<file path="src/rtl/udiv_seq_if.sv">
// ---------------------------------------------------------------------------
// udiv_seq_if
// Request/result handshake bundle for the iterative unsigned divider.
//
//   in_valid     master -> slave   request valid
//   in_ready     slave  -> master  divider can accept a request
//   dividend     master -> slave   unsigned dividend (DW_N bits)
//   divisor      master -> slave   unsigned divisor  (DW_D bits)
//   out_valid    slave  -> master  result valid
//   out_ready    master -> slave   consumer accepts the result
//   quotient     slave  -> master  unsigned quotient (DW_N bits)
//   remainder    slave  -> master  unsigned remainder (DW_D bits)
//   div_by_zero  slave  -> master  result came from a divisor==0 request
// ---------------------------------------------------------------------------
interface udiv_seq_if #(
    parameter int DW_N = 16,
    parameter int DW_D = 8
);
    logic            in_valid;
    logic            in_ready;
    logic [DW_N-1:0] dividend;
    logic [DW_D-1:0] divisor;
    logic            out_valid;
    logic            out_ready;
    logic [DW_N-1:0] quotient;
    logic [DW_D-1:0] remainder;
    logic            div_by_zero;

    modport master (
        output in_valid, dividend, divisor, out_ready,
        input  in_ready, out_valid, quotient, remainder, div_by_zero
    );

    modport slave (
        input  in_valid, dividend, divisor, out_ready,
        output in_ready, out_valid, quotient, remainder, div_by_zero
    );
endinterface

</file>
<file path="src/rtl/udiv_seq.sv">
// ---------------------------------------------------------------------------
// udiv_seq
// Iterative unsigned restoring divider, one quotient bit per clock.
// A DW_N-bit dividend is divided by a DW_D-bit divisor; the result is held
// on the result port until the consumer takes it.
//
//   clk    rising-edge clock
//   rst_n  asynchronous active-low reset
//   bus    udiv_seq_if.slave: request (in_valid/in_ready/dividend/divisor)
//          and result (out_valid/out_ready/quotient/remainder/div_by_zero)
//
// Timing: a normal request enters DONE DW_N edges after its accept edge; a
// divisor of zero goes straight to DONE on the accept edge. The result
// registers change only on entry to DONE, so they keep their last value
// after the result has been consumed.
// ---------------------------------------------------------------------------
module udiv_seq #(
    parameter int DW_N = 16,
    parameter int DW_D = 8
) (
    input  logic      clk,
    input  logic      rst_n,
    udiv_seq_if.slave bus
);

    localparam int CW = $clog2(DW_N);

    typedef enum logic [1:0] {
        IDLE = 2'd0,
        RUN  = 2'd1,
        DONE = 2'd2
    } state_t;

    state_t          state;
    state_t          state_next;

    logic [CW-1:0]   count;
    logic [DW_D-1:0] part_rem;   // partial remainder, always < divisor
    logic [DW_N-1:0] shift_q;    // dividend bits shifting out, quotient bits shifting in
    logic [DW_D-1:0] div_reg;

    logic [DW_N-1:0] quot_reg;
    logic [DW_D-1:0] rem_reg;
    logic            dbz_reg;

    logic            in_ready_s;
    logic            out_valid_s;
    logic            accept;
    logic            last_step;

    // Restoring step datapath
    logic            shift_hi;
    logic [DW_D-1:0] shift_lo;
    logic            q_bit;
    logic [DW_D-1:0] rem_step;
    logic [DW_N-1:0] q_step;

    assign accept    = (state == IDLE) && bus.in_valid;
    assign last_step = (state == RUN) && (count == CW'(DW_N - 1));

    // ------------------------------------------------------------------
    // FSM state register
    // ------------------------------------------------------------------
    // NOTE: state is updated with non-blocking assignments so every
    // always_ff block sees the pre-edge value of every other register.
    always_ff @(posedge clk or negedge rst_n) begin
        if (!rst_n) begin
            state <= IDLE;
        end else begin
            state <= state_next;
        end
    end

    // ------------------------------------------------------------------
    // FSM next state and handshake outputs
    // ------------------------------------------------------------------
    // NOTE: every output of this block gets a default before the case
    // statement, so no path leaves a value unassigned and no latch forms.
    always_comb begin
        state_next  = state;
        in_ready_s  = 1'b0;
        out_valid_s = 1'b0;
        case (state)
            IDLE: begin
                in_ready_s = 1'b1;
                if (bus.in_valid) begin
                    state_next = (bus.divisor == '0) ? DONE : RUN;
                end
            end
            RUN: begin
                if (last_step) begin
                    state_next = DONE;
                end
            end
            DONE: begin
                out_valid_s = 1'b1;
                if (bus.out_ready) begin
                    state_next = IDLE;
                end
            end
            default: begin
                state_next = IDLE;
            end
        endcase
    end

    // ------------------------------------------------------------------
    // One restoring step. The shifted remainder is DW_D+1 bits wide; it is
    // kept as a separate top bit plus DW_D low bits. If the top bit is set
    // the value certainly exceeds the divisor, and the true difference is
    // below the divisor, so the low DW_D bits of the subtraction are exact.
    // ------------------------------------------------------------------
    always_comb begin
        shift_hi = part_rem[DW_D-1];
        shift_lo = {part_rem[DW_D-2:0], shift_q[DW_N-1]};
        q_bit    = shift_hi || (shift_lo >= div_reg);
        rem_step = q_bit ? (shift_lo - div_reg) : shift_lo;
        q_step   = {shift_q[DW_N-2:0], q_bit};
    end

    // ------------------------------------------------------------------
    // Datapath and result registers
    // ------------------------------------------------------------------
    always_ff @(posedge clk or negedge rst_n) begin
        if (!rst_n) begin
            count    <= '0;
            part_rem <= '0;
            shift_q  <= '0;
            div_reg  <= '0;
            quot_reg <= '0;
            rem_reg  <= '0;
            dbz_reg  <= 1'b0;
        end else if (accept) begin
            count    <= '0;
            part_rem <= '0;
            shift_q  <= bus.dividend;
            div_reg  <= bus.divisor;
            if (bus.divisor == '0) begin
                quot_reg <= '1;
                rem_reg  <= bus.dividend[DW_D-1:0];
                dbz_reg  <= 1'b1;
            end
        end else if (state == RUN) begin
            count    <= count + 1'b1;
            part_rem <= rem_step;
            shift_q  <= q_step;
            if (last_step) begin
                quot_reg <= q_step;
                rem_reg  <= rem_step;
                dbz_reg  <= 1'b0;
            end
        end
    end

    assign bus.in_ready    = in_ready_s;
    assign bus.out_valid   = out_valid_s;
    assign bus.quotient    = quot_reg;
    assign bus.remainder   = rem_reg;
    assign bus.div_by_zero = dbz_reg;

endmodule

</file>
<file path="src/flat_wrapper.sv">
// flat-port wrapper written by rule: the top's interface ports become plain ports
module udiv_seq_flat 
#(
    parameter int DW_N = 16,
    parameter int DW_D = 8
)
  (clk, rst_n, bus_in_valid, bus_dividend, bus_divisor, bus_out_ready, bus_in_ready, bus_out_valid, bus_quotient, bus_remainder, bus_div_by_zero);
  udiv_seq_if #(.DW_N(DW_N), .DW_D(DW_D)) bus_i ();
  input  logic clk;
  input  logic rst_n;
  input wire logic [$bits(bus_i.in_valid)-1:0] bus_in_valid;
  input wire logic [$bits(bus_i.dividend)-1:0] bus_dividend;
  input wire logic [$bits(bus_i.divisor)-1:0] bus_divisor;
  input wire logic [$bits(bus_i.out_ready)-1:0] bus_out_ready;
  output wire logic [$bits(bus_i.in_ready)-1:0] bus_in_ready;
  output wire logic [$bits(bus_i.out_valid)-1:0] bus_out_valid;
  output wire logic [$bits(bus_i.quotient)-1:0] bus_quotient;
  output wire logic [$bits(bus_i.remainder)-1:0] bus_remainder;
  output wire logic [$bits(bus_i.div_by_zero)-1:0] bus_div_by_zero;
  assign bus_i.in_valid = bus_in_valid;
  assign bus_i.dividend = bus_dividend;
  assign bus_i.divisor = bus_divisor;
  assign bus_i.out_ready = bus_out_ready;
  assign bus_in_ready = bus_i.in_ready;
  assign bus_out_valid = bus_i.out_valid;
  assign bus_quotient = bus_i.quotient;
  assign bus_remainder = bus_i.remainder;
  assign bus_div_by_zero = bus_i.div_by_zero;
  udiv_seq #(.DW_N(DW_N), .DW_D(DW_D)) u_core (.clk(clk), .rst_n(rst_n), .bus(bus_i));
endmodule
</file>
<file path="config.mk">
export PLATFORM = asap7
export DESIGN_NAME = udiv_seq_flat
export DESIGN_NICKNAME = d
export VERILOG_FILES = /design/src/rtl/udiv_seq_if.sv /design/src/rtl/udiv_seq.sv /design/src/flat_wrapper.sv
export SDC_FILE = /design/constraint.sdc
export NUM_CORES = 1
export LEC_CHECK = 0
export BUFFER_PORTS_ARGS = -buffer_cell BUFx4_ASAP7_75t_R
export CAP_MARGIN = 0
export CORE_MARGIN = 1
export CORE_UTILIZATION = 58
export CORNER = TC
export CTS_CLUSTER_DIAMETER = 20
export DETAILED_ROUTE_END_ITERATION = 12
export PLACE_DENSITY = 0.87
export SLEW_MARGIN = 20
export SYNTH_ARGS = -nofsm -noshare
export SYNTH_HDL_FRONTEND = slang
export SYNTH_SLANG_ARGS = --single-unit
</file>
<file path="constraint.sdc">
# times in ps, capacitances in fF
create_clock -name clk -period 460 [get_ports clk]
set_input_delay 92 -clock clk [delete_from_list [all_inputs] [get_ports clk]]
set_output_delay 92 -clock clk [all_outputs]
set_load 1 [all_outputs]
</file>
==> qor.yml, run 1 <==
outcome:
  status: "complete, no violations"
floorplan:
  core_area_um2: 85.3
  boundaryPins: 55
  start_util_pct: 59.6
  die-area_um2: 129
  die_y_um: 11.4
  dieWidth_um: 11.4
  num_rows: 34
pwr:
  power.internal_w: 0.000664
  design_power_total_w: 0.00108
  pwr-share-clk_pct: 10.3
  p_per_area_nw_per_um2: 17600
  leakage_nw: 40.6
  p_sw_w: 0.000419
  ir_drop_uv: 5290
  comb_power_share_pct: 55.9
  p_seq_share_pct: 33.8
  switching_share_pct: 38.7
routing:
  via_per_inst: 7.03
  drc: 0
  wirelength_um: 996
  ant_nets: 0
  first_pass_iters: 4
  num_vias: 3710
  drt_iter0_markers: 114
  routedWlPerCell_um: 1.89
flow_run:
  maxCapViolCount: 0
synthesis:
  yosysWarnings: 1
  synth_top_area_share_pct: 47.0
  yosysMostFrequentCell: "DFFASRHQNx1"
  synthCells: 344
  syn_area_um2: 50.8
  async_reset_ff_share_pct: 100
  ys.flop_type: "DFFASRHQNx1"
  synth_area_per_cell_um2: 0.148
  ys_top_cells_by_area: "DFFASRHQNx1 47%, AOI22x1 6.0%, AO21x1 6.0%"
  ys_seq_area_share_pct: 47.0
  yosys.area.top_type: "DFFASRHQNx1"
  ys_ff_latch: 63
  synth_cell_types: 33
  ys_top_cells_by_count: "63 x DFFASRHQNx1, 57 x INVx1, 35 x AO21x1, 21 x AOI22x1"
placed_design:
  dpl_cell_area_um2: 59.8
  port_buffers: 54
  dp_hpwl_um: 720
  place_congestion: 0.557
cells_and_area:
  syn_to_final_growth_pct: 20.8
  nets: 484
  antennaDiodeCount: 0
  utilization_pct: 72.0
  nFillCells: 434
  drive_gt1_share_pct: 30.4
  fin_area_um2: 61.4
timing:
  setup_violations: 0
  hold_viol: 0
  fin_crit_sh_pct: 80.9
  slew_violations: 0
  fmax_mhz: 2690
  whs_ps: 48.1
  tns_ps: 0
  period_needed_ps: 372
  worst_slew_pin_slew_ps: 231
  rsz0062_at_grt: "no"
  finalClockSkew_ps: 5.84
  relSlewSlack_pct: 27.8
critical_path:
  worst_r2r_path_depth: 8
  slowest_stage: "DFFASRHQNx1"
  worst-setup-path-type: "reg2reg"
  cp-startpoint: "u_core.shift_q[15]$_DFFE_PN0P_"
  path_cells: "AND2x2 -> FAx1 -> OR2x2 -> AO221x1 -> AO221x1 -> OA211x2 -> AO32x1 -> OA21x2"
  crit_required_ps: 506
  cp_common_cell: "AO221x1"
  path_max_fanout: 7
  crit_path_end_kind: "flop"
  cp-start-kind: "flop"
  cp_slowest_stage_delay_ps: 83
  arrival_ps: 418
  r2r-start: "u_core.shift_q[15]$_DFFE_PN0P_"
min_path:
  hold_path_startpoint: "u_core.shift_q[4]$_DFFE_PN0P_"
  hold_path_class: "reg2reg"
  holdPathStages: 1
global_route:
  grt_pass1_wl_um: 1650
  grt_pass1_vias: 3531
  overflow: 0
  grt_use_total_pct: 10.0
  grt_max_degree: 64
clock_network:
  cts_root_buf: "BUFx2"
  clockBufferDepth: 2
  h-tree-depth: 3
  numCtsBuffers: 9
  cts_resized: 0
  ctsHoldBuffers: 0
  postCtsSetupBuffers: 0
  cts.sinks: 63
  worstSkewPairLatency_ps: 63
  clk_pin_slew_ps: 36
  tritoncts: "done"
[cell usage in the layout (no fill, tap or decap), drive strengths merged, types with 4 or more instances in the layout]
master,count
DFFASRHQN,63
INV,60
BUF,72
OR2,5
AND2,21
NAND2,12
AO22,4
NOR2,11
AO221,5
TIEHI,63
OAI21,5
OA21,11
AOI22,21
AO21,35
AO32,20
AOI21,4
OR3,6
OA211,13
XNOR2,9
[power groups by stage]
stage	clock, W	sequential, W	combinational, W
4_1_cts	0.000112	0.000365	0.000603
3_5_place_dp	0	0.000371	0.000601
2_1_floorplan	0	0.000351	0.000516
6_report	0.000112	0.000366	0.000605
5_1_grt	0.000117	0.000372	0.000632
3_3_place_gp	0	0.000369	0.000594
[stage by stage]
step,std cells,setup WS (ps)
2_1_floorplan,406,120
3_3_place_gp,512,97.1
3_5_place_dp,512,96.7
4_1_cts,528,88.5
5_1_grt,528,75.0
6_report,528,87.7
[kinds of logic (layout without fill, tap and decap cells)]
| kind of cell | after synthesis | after routing | share of synthesized area [%] |
|---|---|---|---|
| simple gates | 62 | 62 | 11.1 |
| compound gates | 124 | 124 | 28.6 |
| fa+ha+maj | 4 | 4 | 1.18 |
| buf+inv | 78 | 132 | 8.15 |
| other cells | 1 | 63 | 0.0861 |
| xor+xnor | 12 | 12 | 3.87 |
| flops | 63 | 63 | 47.0 |
[path summary, 6_finish.rpt]
| path | to | slack (ps) |
|---|---|---|
| min | u_core.bus.quotient[5]$_DFFE_PN0P_ | 48 |
| max reg2reg | u_core.bus.remainder[5]$_DFFE_PN0P_ | 88 |
| max in group asynchronous | u_core.state[1]$_DFFE_PN0P_ | 366 |
| min reg2reg | u_core.bus.quotient[5]$_DFFE_PN0P_ | 48 |
| min in group asynchronous | u_core.count[3]$_DFFE_PN0P_ | 49 |
| max | u_core.bus.remainder[5]$_DFFE_PN0P_ | 88 |
[per-layer routing]
layer / GRT usage (%) / wire length (µm) / up-vias
M1: - / - / 1349
M2: 22.6 / 319 / 1994
M3: 20.1 / 506 / 312
M4: 2.81 / 117 / 55
M5: 3.81 / 52 / 0
M6: 0 / 0 / 0
M7: 0 / 0 / -
[area by class of cell]
cell class                      instances  area (µm²)  area share [%]
Tie cell                               63        2.76            4.49
Clock buffer                           13        1.31            2.14
Sequential cell                        63        23.9            38.9
Multi-Input combinational cell        202        22.7            37.0
Clock inverter                          3       0.277           0.451
Inverter                               57        2.49            4.06
Tap cell                               68        1.98            3.23
Timing Repair Buffer                   59        5.95            9.69
[critical path: cells and delay by family, from the launching register on]
kind                       cells  cell delay (ps)
adders and majority gates      1               32
and+or+nand+nor                2               66
DFF                            1               83
AOI/OAI and AO/OA              5              173
(Power assumes the default switching activity.)
==> run 2, diff against run 1 <==
==> constraint.sdc (replaced) <==
# times in ps, capacitances in fF
create_clock -name clk -period 370 [get_ports clk]
set_input_delay 74 -clock clk [delete_from_list [all_inputs] [get_ports clk]]
set_output_delay 74 -clock clk [all_outputs]
set_load 1 [all_outputs]
==> run 2 against run 1 <==
Effect of this change:
- final cell count grew 0.76%
- critical endpoint unchanged
- cell area increased by 0.31%
- critical path type unchanged
- clock power grew 11%
- sequential cell count is the same
- register-to-register slack worse by 76 ps
- highest routed layer unchanged
- sequential power grew 23%
==> qor.yml, run 2 (synthesis gave the netlist of run 1 again) <==
clock_network:
  cts_resized: 0  # unchanged
  clockBufferDepth: 2  # unchanged
  numCtsBuffers: 9  # unchanged
  cts_root_buf: "BUFx2"  # unchanged
  cts.sinks: 63  # unchanged
  clk_pin_slew_ps: 36  # about the same
  ctsHoldBuffers: 0  # unchanged
  worstSkewPairLatency_ps: 65  # was 63 ps
  postCtsSetupBuffers: 0  # unchanged
  tritoncts: "done"  # unchanged
  h-tree-depth: 3  # unchanged
critical_path:
  cp_common_cell: "AND2x2"  # was AO221x1
  slowest_stage: "DFFASRHQNx1"  # unchanged
  crit_path_end_kind: "flop"  # unchanged
  crit_family: "compound AO/OA/AOI/OAI gates"  # unchanged
  arrival_ps: 406  # was 418 ps
  cp-startpoint: "u_core.div_reg[0]$_DFFE_PN0P_"  # was u_core.shift_q[15]$_DFFE_PN0P_
  crit_buf_inv: 1  # was 0
  crit_required_ps: 418  # was 506 ps
  r2r_end: "u_core.bus.remainder[5]$_DFFE_PN0P_"  # unchanged
  cp-start-kind: "flop"  # unchanged
  cp_slowest_stage_delay_ps: 66  # was 83 ps
  worst-setup-path-type: "reg2reg"  # unchanged
  r2r-start: "u_core.div_reg[0]$_DFFE_PN0P_"  # was u_core.shift_q[15]$_DFFE_PN0P_
  path_max_fanout: 6  # was 7
  path_cells: "INVx1 -> AND2x2 -> FAx1 -> AND2x2 -> AO221x1 -> AOI211x1 -> AO22x1 -> AO32x1 -> OA21x2"  # was AND2x2 -> FAx1 -> OR2x2 -> AO221x1 -> AO221x1 -> OA211x2 -> AO32x1 -> OA21x2
  r2r_slack_ps: 11  # was 88 ps
  cp_num_cells: 9  # was 8
  cp-endpoint: "u_core.bus.remainder[5]$_DFFE_PN0P_"  # unchanged
  worst_r2r_path_depth: 9  # was 8
global_route:
  overflow: 0  # unchanged
  grt_use_m4_pct: 2.75  # was 2.81%
  m3_usage_pct: 20.4  # was 20.1%
  top_usage_layer: "M2"  # unchanged
  grt_use_m2_pct: 22.0  # was 22.6%
  grt_max_degree: 64  # unchanged
  grt_pass1_wl_um: 1620  # was 1650 µm
  grt_pass1_vias: 3475  # was 3,531
  grt_use_total_pct: 9.88  # was 10.0%
cells_and_area:
  antennaDiodeCount: 0  # unchanged
  syn_to_final_growth_pct: 21.2  # was 20.8%
  mostFrequentLayoutCells: "63 x DFFASRHQNx1, 63 x TIEHIx1, 57 x INVx1, 54 x BUFx4, 35 x AO21x1"  # unchanged
  drive_gt1_share_pct: 31.0  # was 30.4%
  multi_input_area_um2: 22.7  # unchanged
  final_cells: 532  # was 528
  nFillCells: 457  # was 434
  fin_area_um2: 61.6  # was 61.4 µm²
  nets: 488  # was 484
  regArea_um2: 23.9  # unchanged
timing:
  finalClockSkew_ps: 6.80  # was 5.84 ps
  worst_slew_pin_slew_ps: 195  # was 231 ps
  slew_violations: 0  # unchanged
  hold_viol: 0  # unchanged
  relSlewSlack_pct: 39.2  # was 27.8%
  setup_ws_ps: 11.5  # was 87.7 ps
  period_needed_ps: 359  # was 372 ps
  setup_violations: 0  # unchanged
  tns_ps: 0  # unchanged
  rsz0062_at_grt: "no"  # unchanged
  fmax_mhz: 2790  # was 2690 MHz
  fin_crit_sh_pct: 96.9  # was 80.9%
placed_design:
  place_congestion: 0.580  # was 0.557
  dp_slack_ps: 22.5  # was 96.7 ps
  dp_cells: 516  # was 512
  dp_hpwl_um: 736  # was 720 µm
  dpl_cell_area_um2: 60.2  # was 59.8 µm²
  port_buffers: 54  # unchanged
floorplan:
  start_util_pct: 59.6  # unchanged
  die-area_um2: 129  # unchanged
  core_area_um2: 85.3  # unchanged
  boundaryPins: 55  # unchanged
  dieWidth_um: 11.4  # unchanged
  die_y_um: 11.4  # unchanged
  num_rows: 34  # unchanged
outcome:
  status: "complete, no violations"  # unchanged
pwr:
  p_per_area_nw_per_um2: 21700  # was 17,600 nW/µm²
  ir_drop_uv: 7010  # was 5290 µV
  leakage_nw: 41.1  # was 40.6 nW
  design_power_total_w: 0.00134  # was 0.00108 W
flow_run:
  maxCapViolCount: 0  # unchanged
routing:
  wirelength_um: 1000  # was 996 µm
  via_per_inst: 7.04  # was 7.03
  routedWlPerCell_um: 1.88  # was 1.89 µm
  drc: 0  # unchanged
  drt_iter0_markers: 114  # unchanged
  ant_nets: 0  # unchanged
  num_vias: 3745  # was 3,710
  first_pass_iters: 4  # unchanged
min_path:
  hold_path_class: "in2async"  # was reg2reg
[run 2: layer usage]
| layer | routed length [µm] | part of all wire [%] | up-vias |
|---|---|---|---|
| M3 | 516 | 51 | 266 |
| M4 | 105 | 10 | 52 |
| M6 | 0 | 0 | 0 |
| M7 | 0 | 0 | - |
| M5 | 43 | 4.3 | 0 |
| M2 | 336 | 34 | 2069 |
| M1 | - | - | 1358 |
[run 2: through the flow]
stage / hold slack (ps) / util [%]
6_report: 18.1 / 72.2
3_5_place_dp: 57.1 / 70.6
2_1_floorplan: 52.8 / -
3_3_place_gp: 55.9 / 70.6
4_1_cts: 30.8 / 72.2
5_1_grt: 27.2 / 72.2
[run 2: report_power, final]
part / switching [W] / total [W] / internal, W
clock network: 0.0000822 / 0.000124 / 0.0000418
logic: 0.000346 / 0.000760 / 0.000415
registers: 0.000101 / 0.000452 / 0.000350
total: 0.000529 / 0.00134 / 0.000807
[run 2: worst min-delay path by stage]
| stage | startpoint | end | cells after the start |
|---|---|---|---|
| after floorplan | rst_n | u_core.bus.div_by_zero$_DFFE_PN0P_ | 0 |
| after global placement | u_core.shift_q[2]$_DFFE_PN0P_ | u_core.bus.quotient[3]$_DFFE_PN0P_ | 1 |
| after global routing | bus_divisor[2] | u_core.div_reg[2]$_DFFE_PN0P_ | 2 |
| after detailed placement | u_core.shift_q[3]$_DFFE_PN0P_ | u_core.bus.quotient[4]$_DFFE_PN0P_ | 1 |
| after CTS | bus_divisor[2] | u_core.div_reg[2]$_DFFE_PN0P_ | 2 |
| final | rst_n | u_core.count[3]$_DFFE_PN0P_ | 1 |
[run 2: area by class of cell]
type | instances | area share (%)
Clock buffer | 10 | 1.35
Inverter | 57 | 4.05
Clock inverter | 6 | 0.876
Timing Repair Buffer | 63 | 10.3
Tap cell | 68 | 3.22
Sequential cell | 63 | 38.8
Multi-Input combinational cell | 202 | 36.9
Tie cell | 63 | 4.48
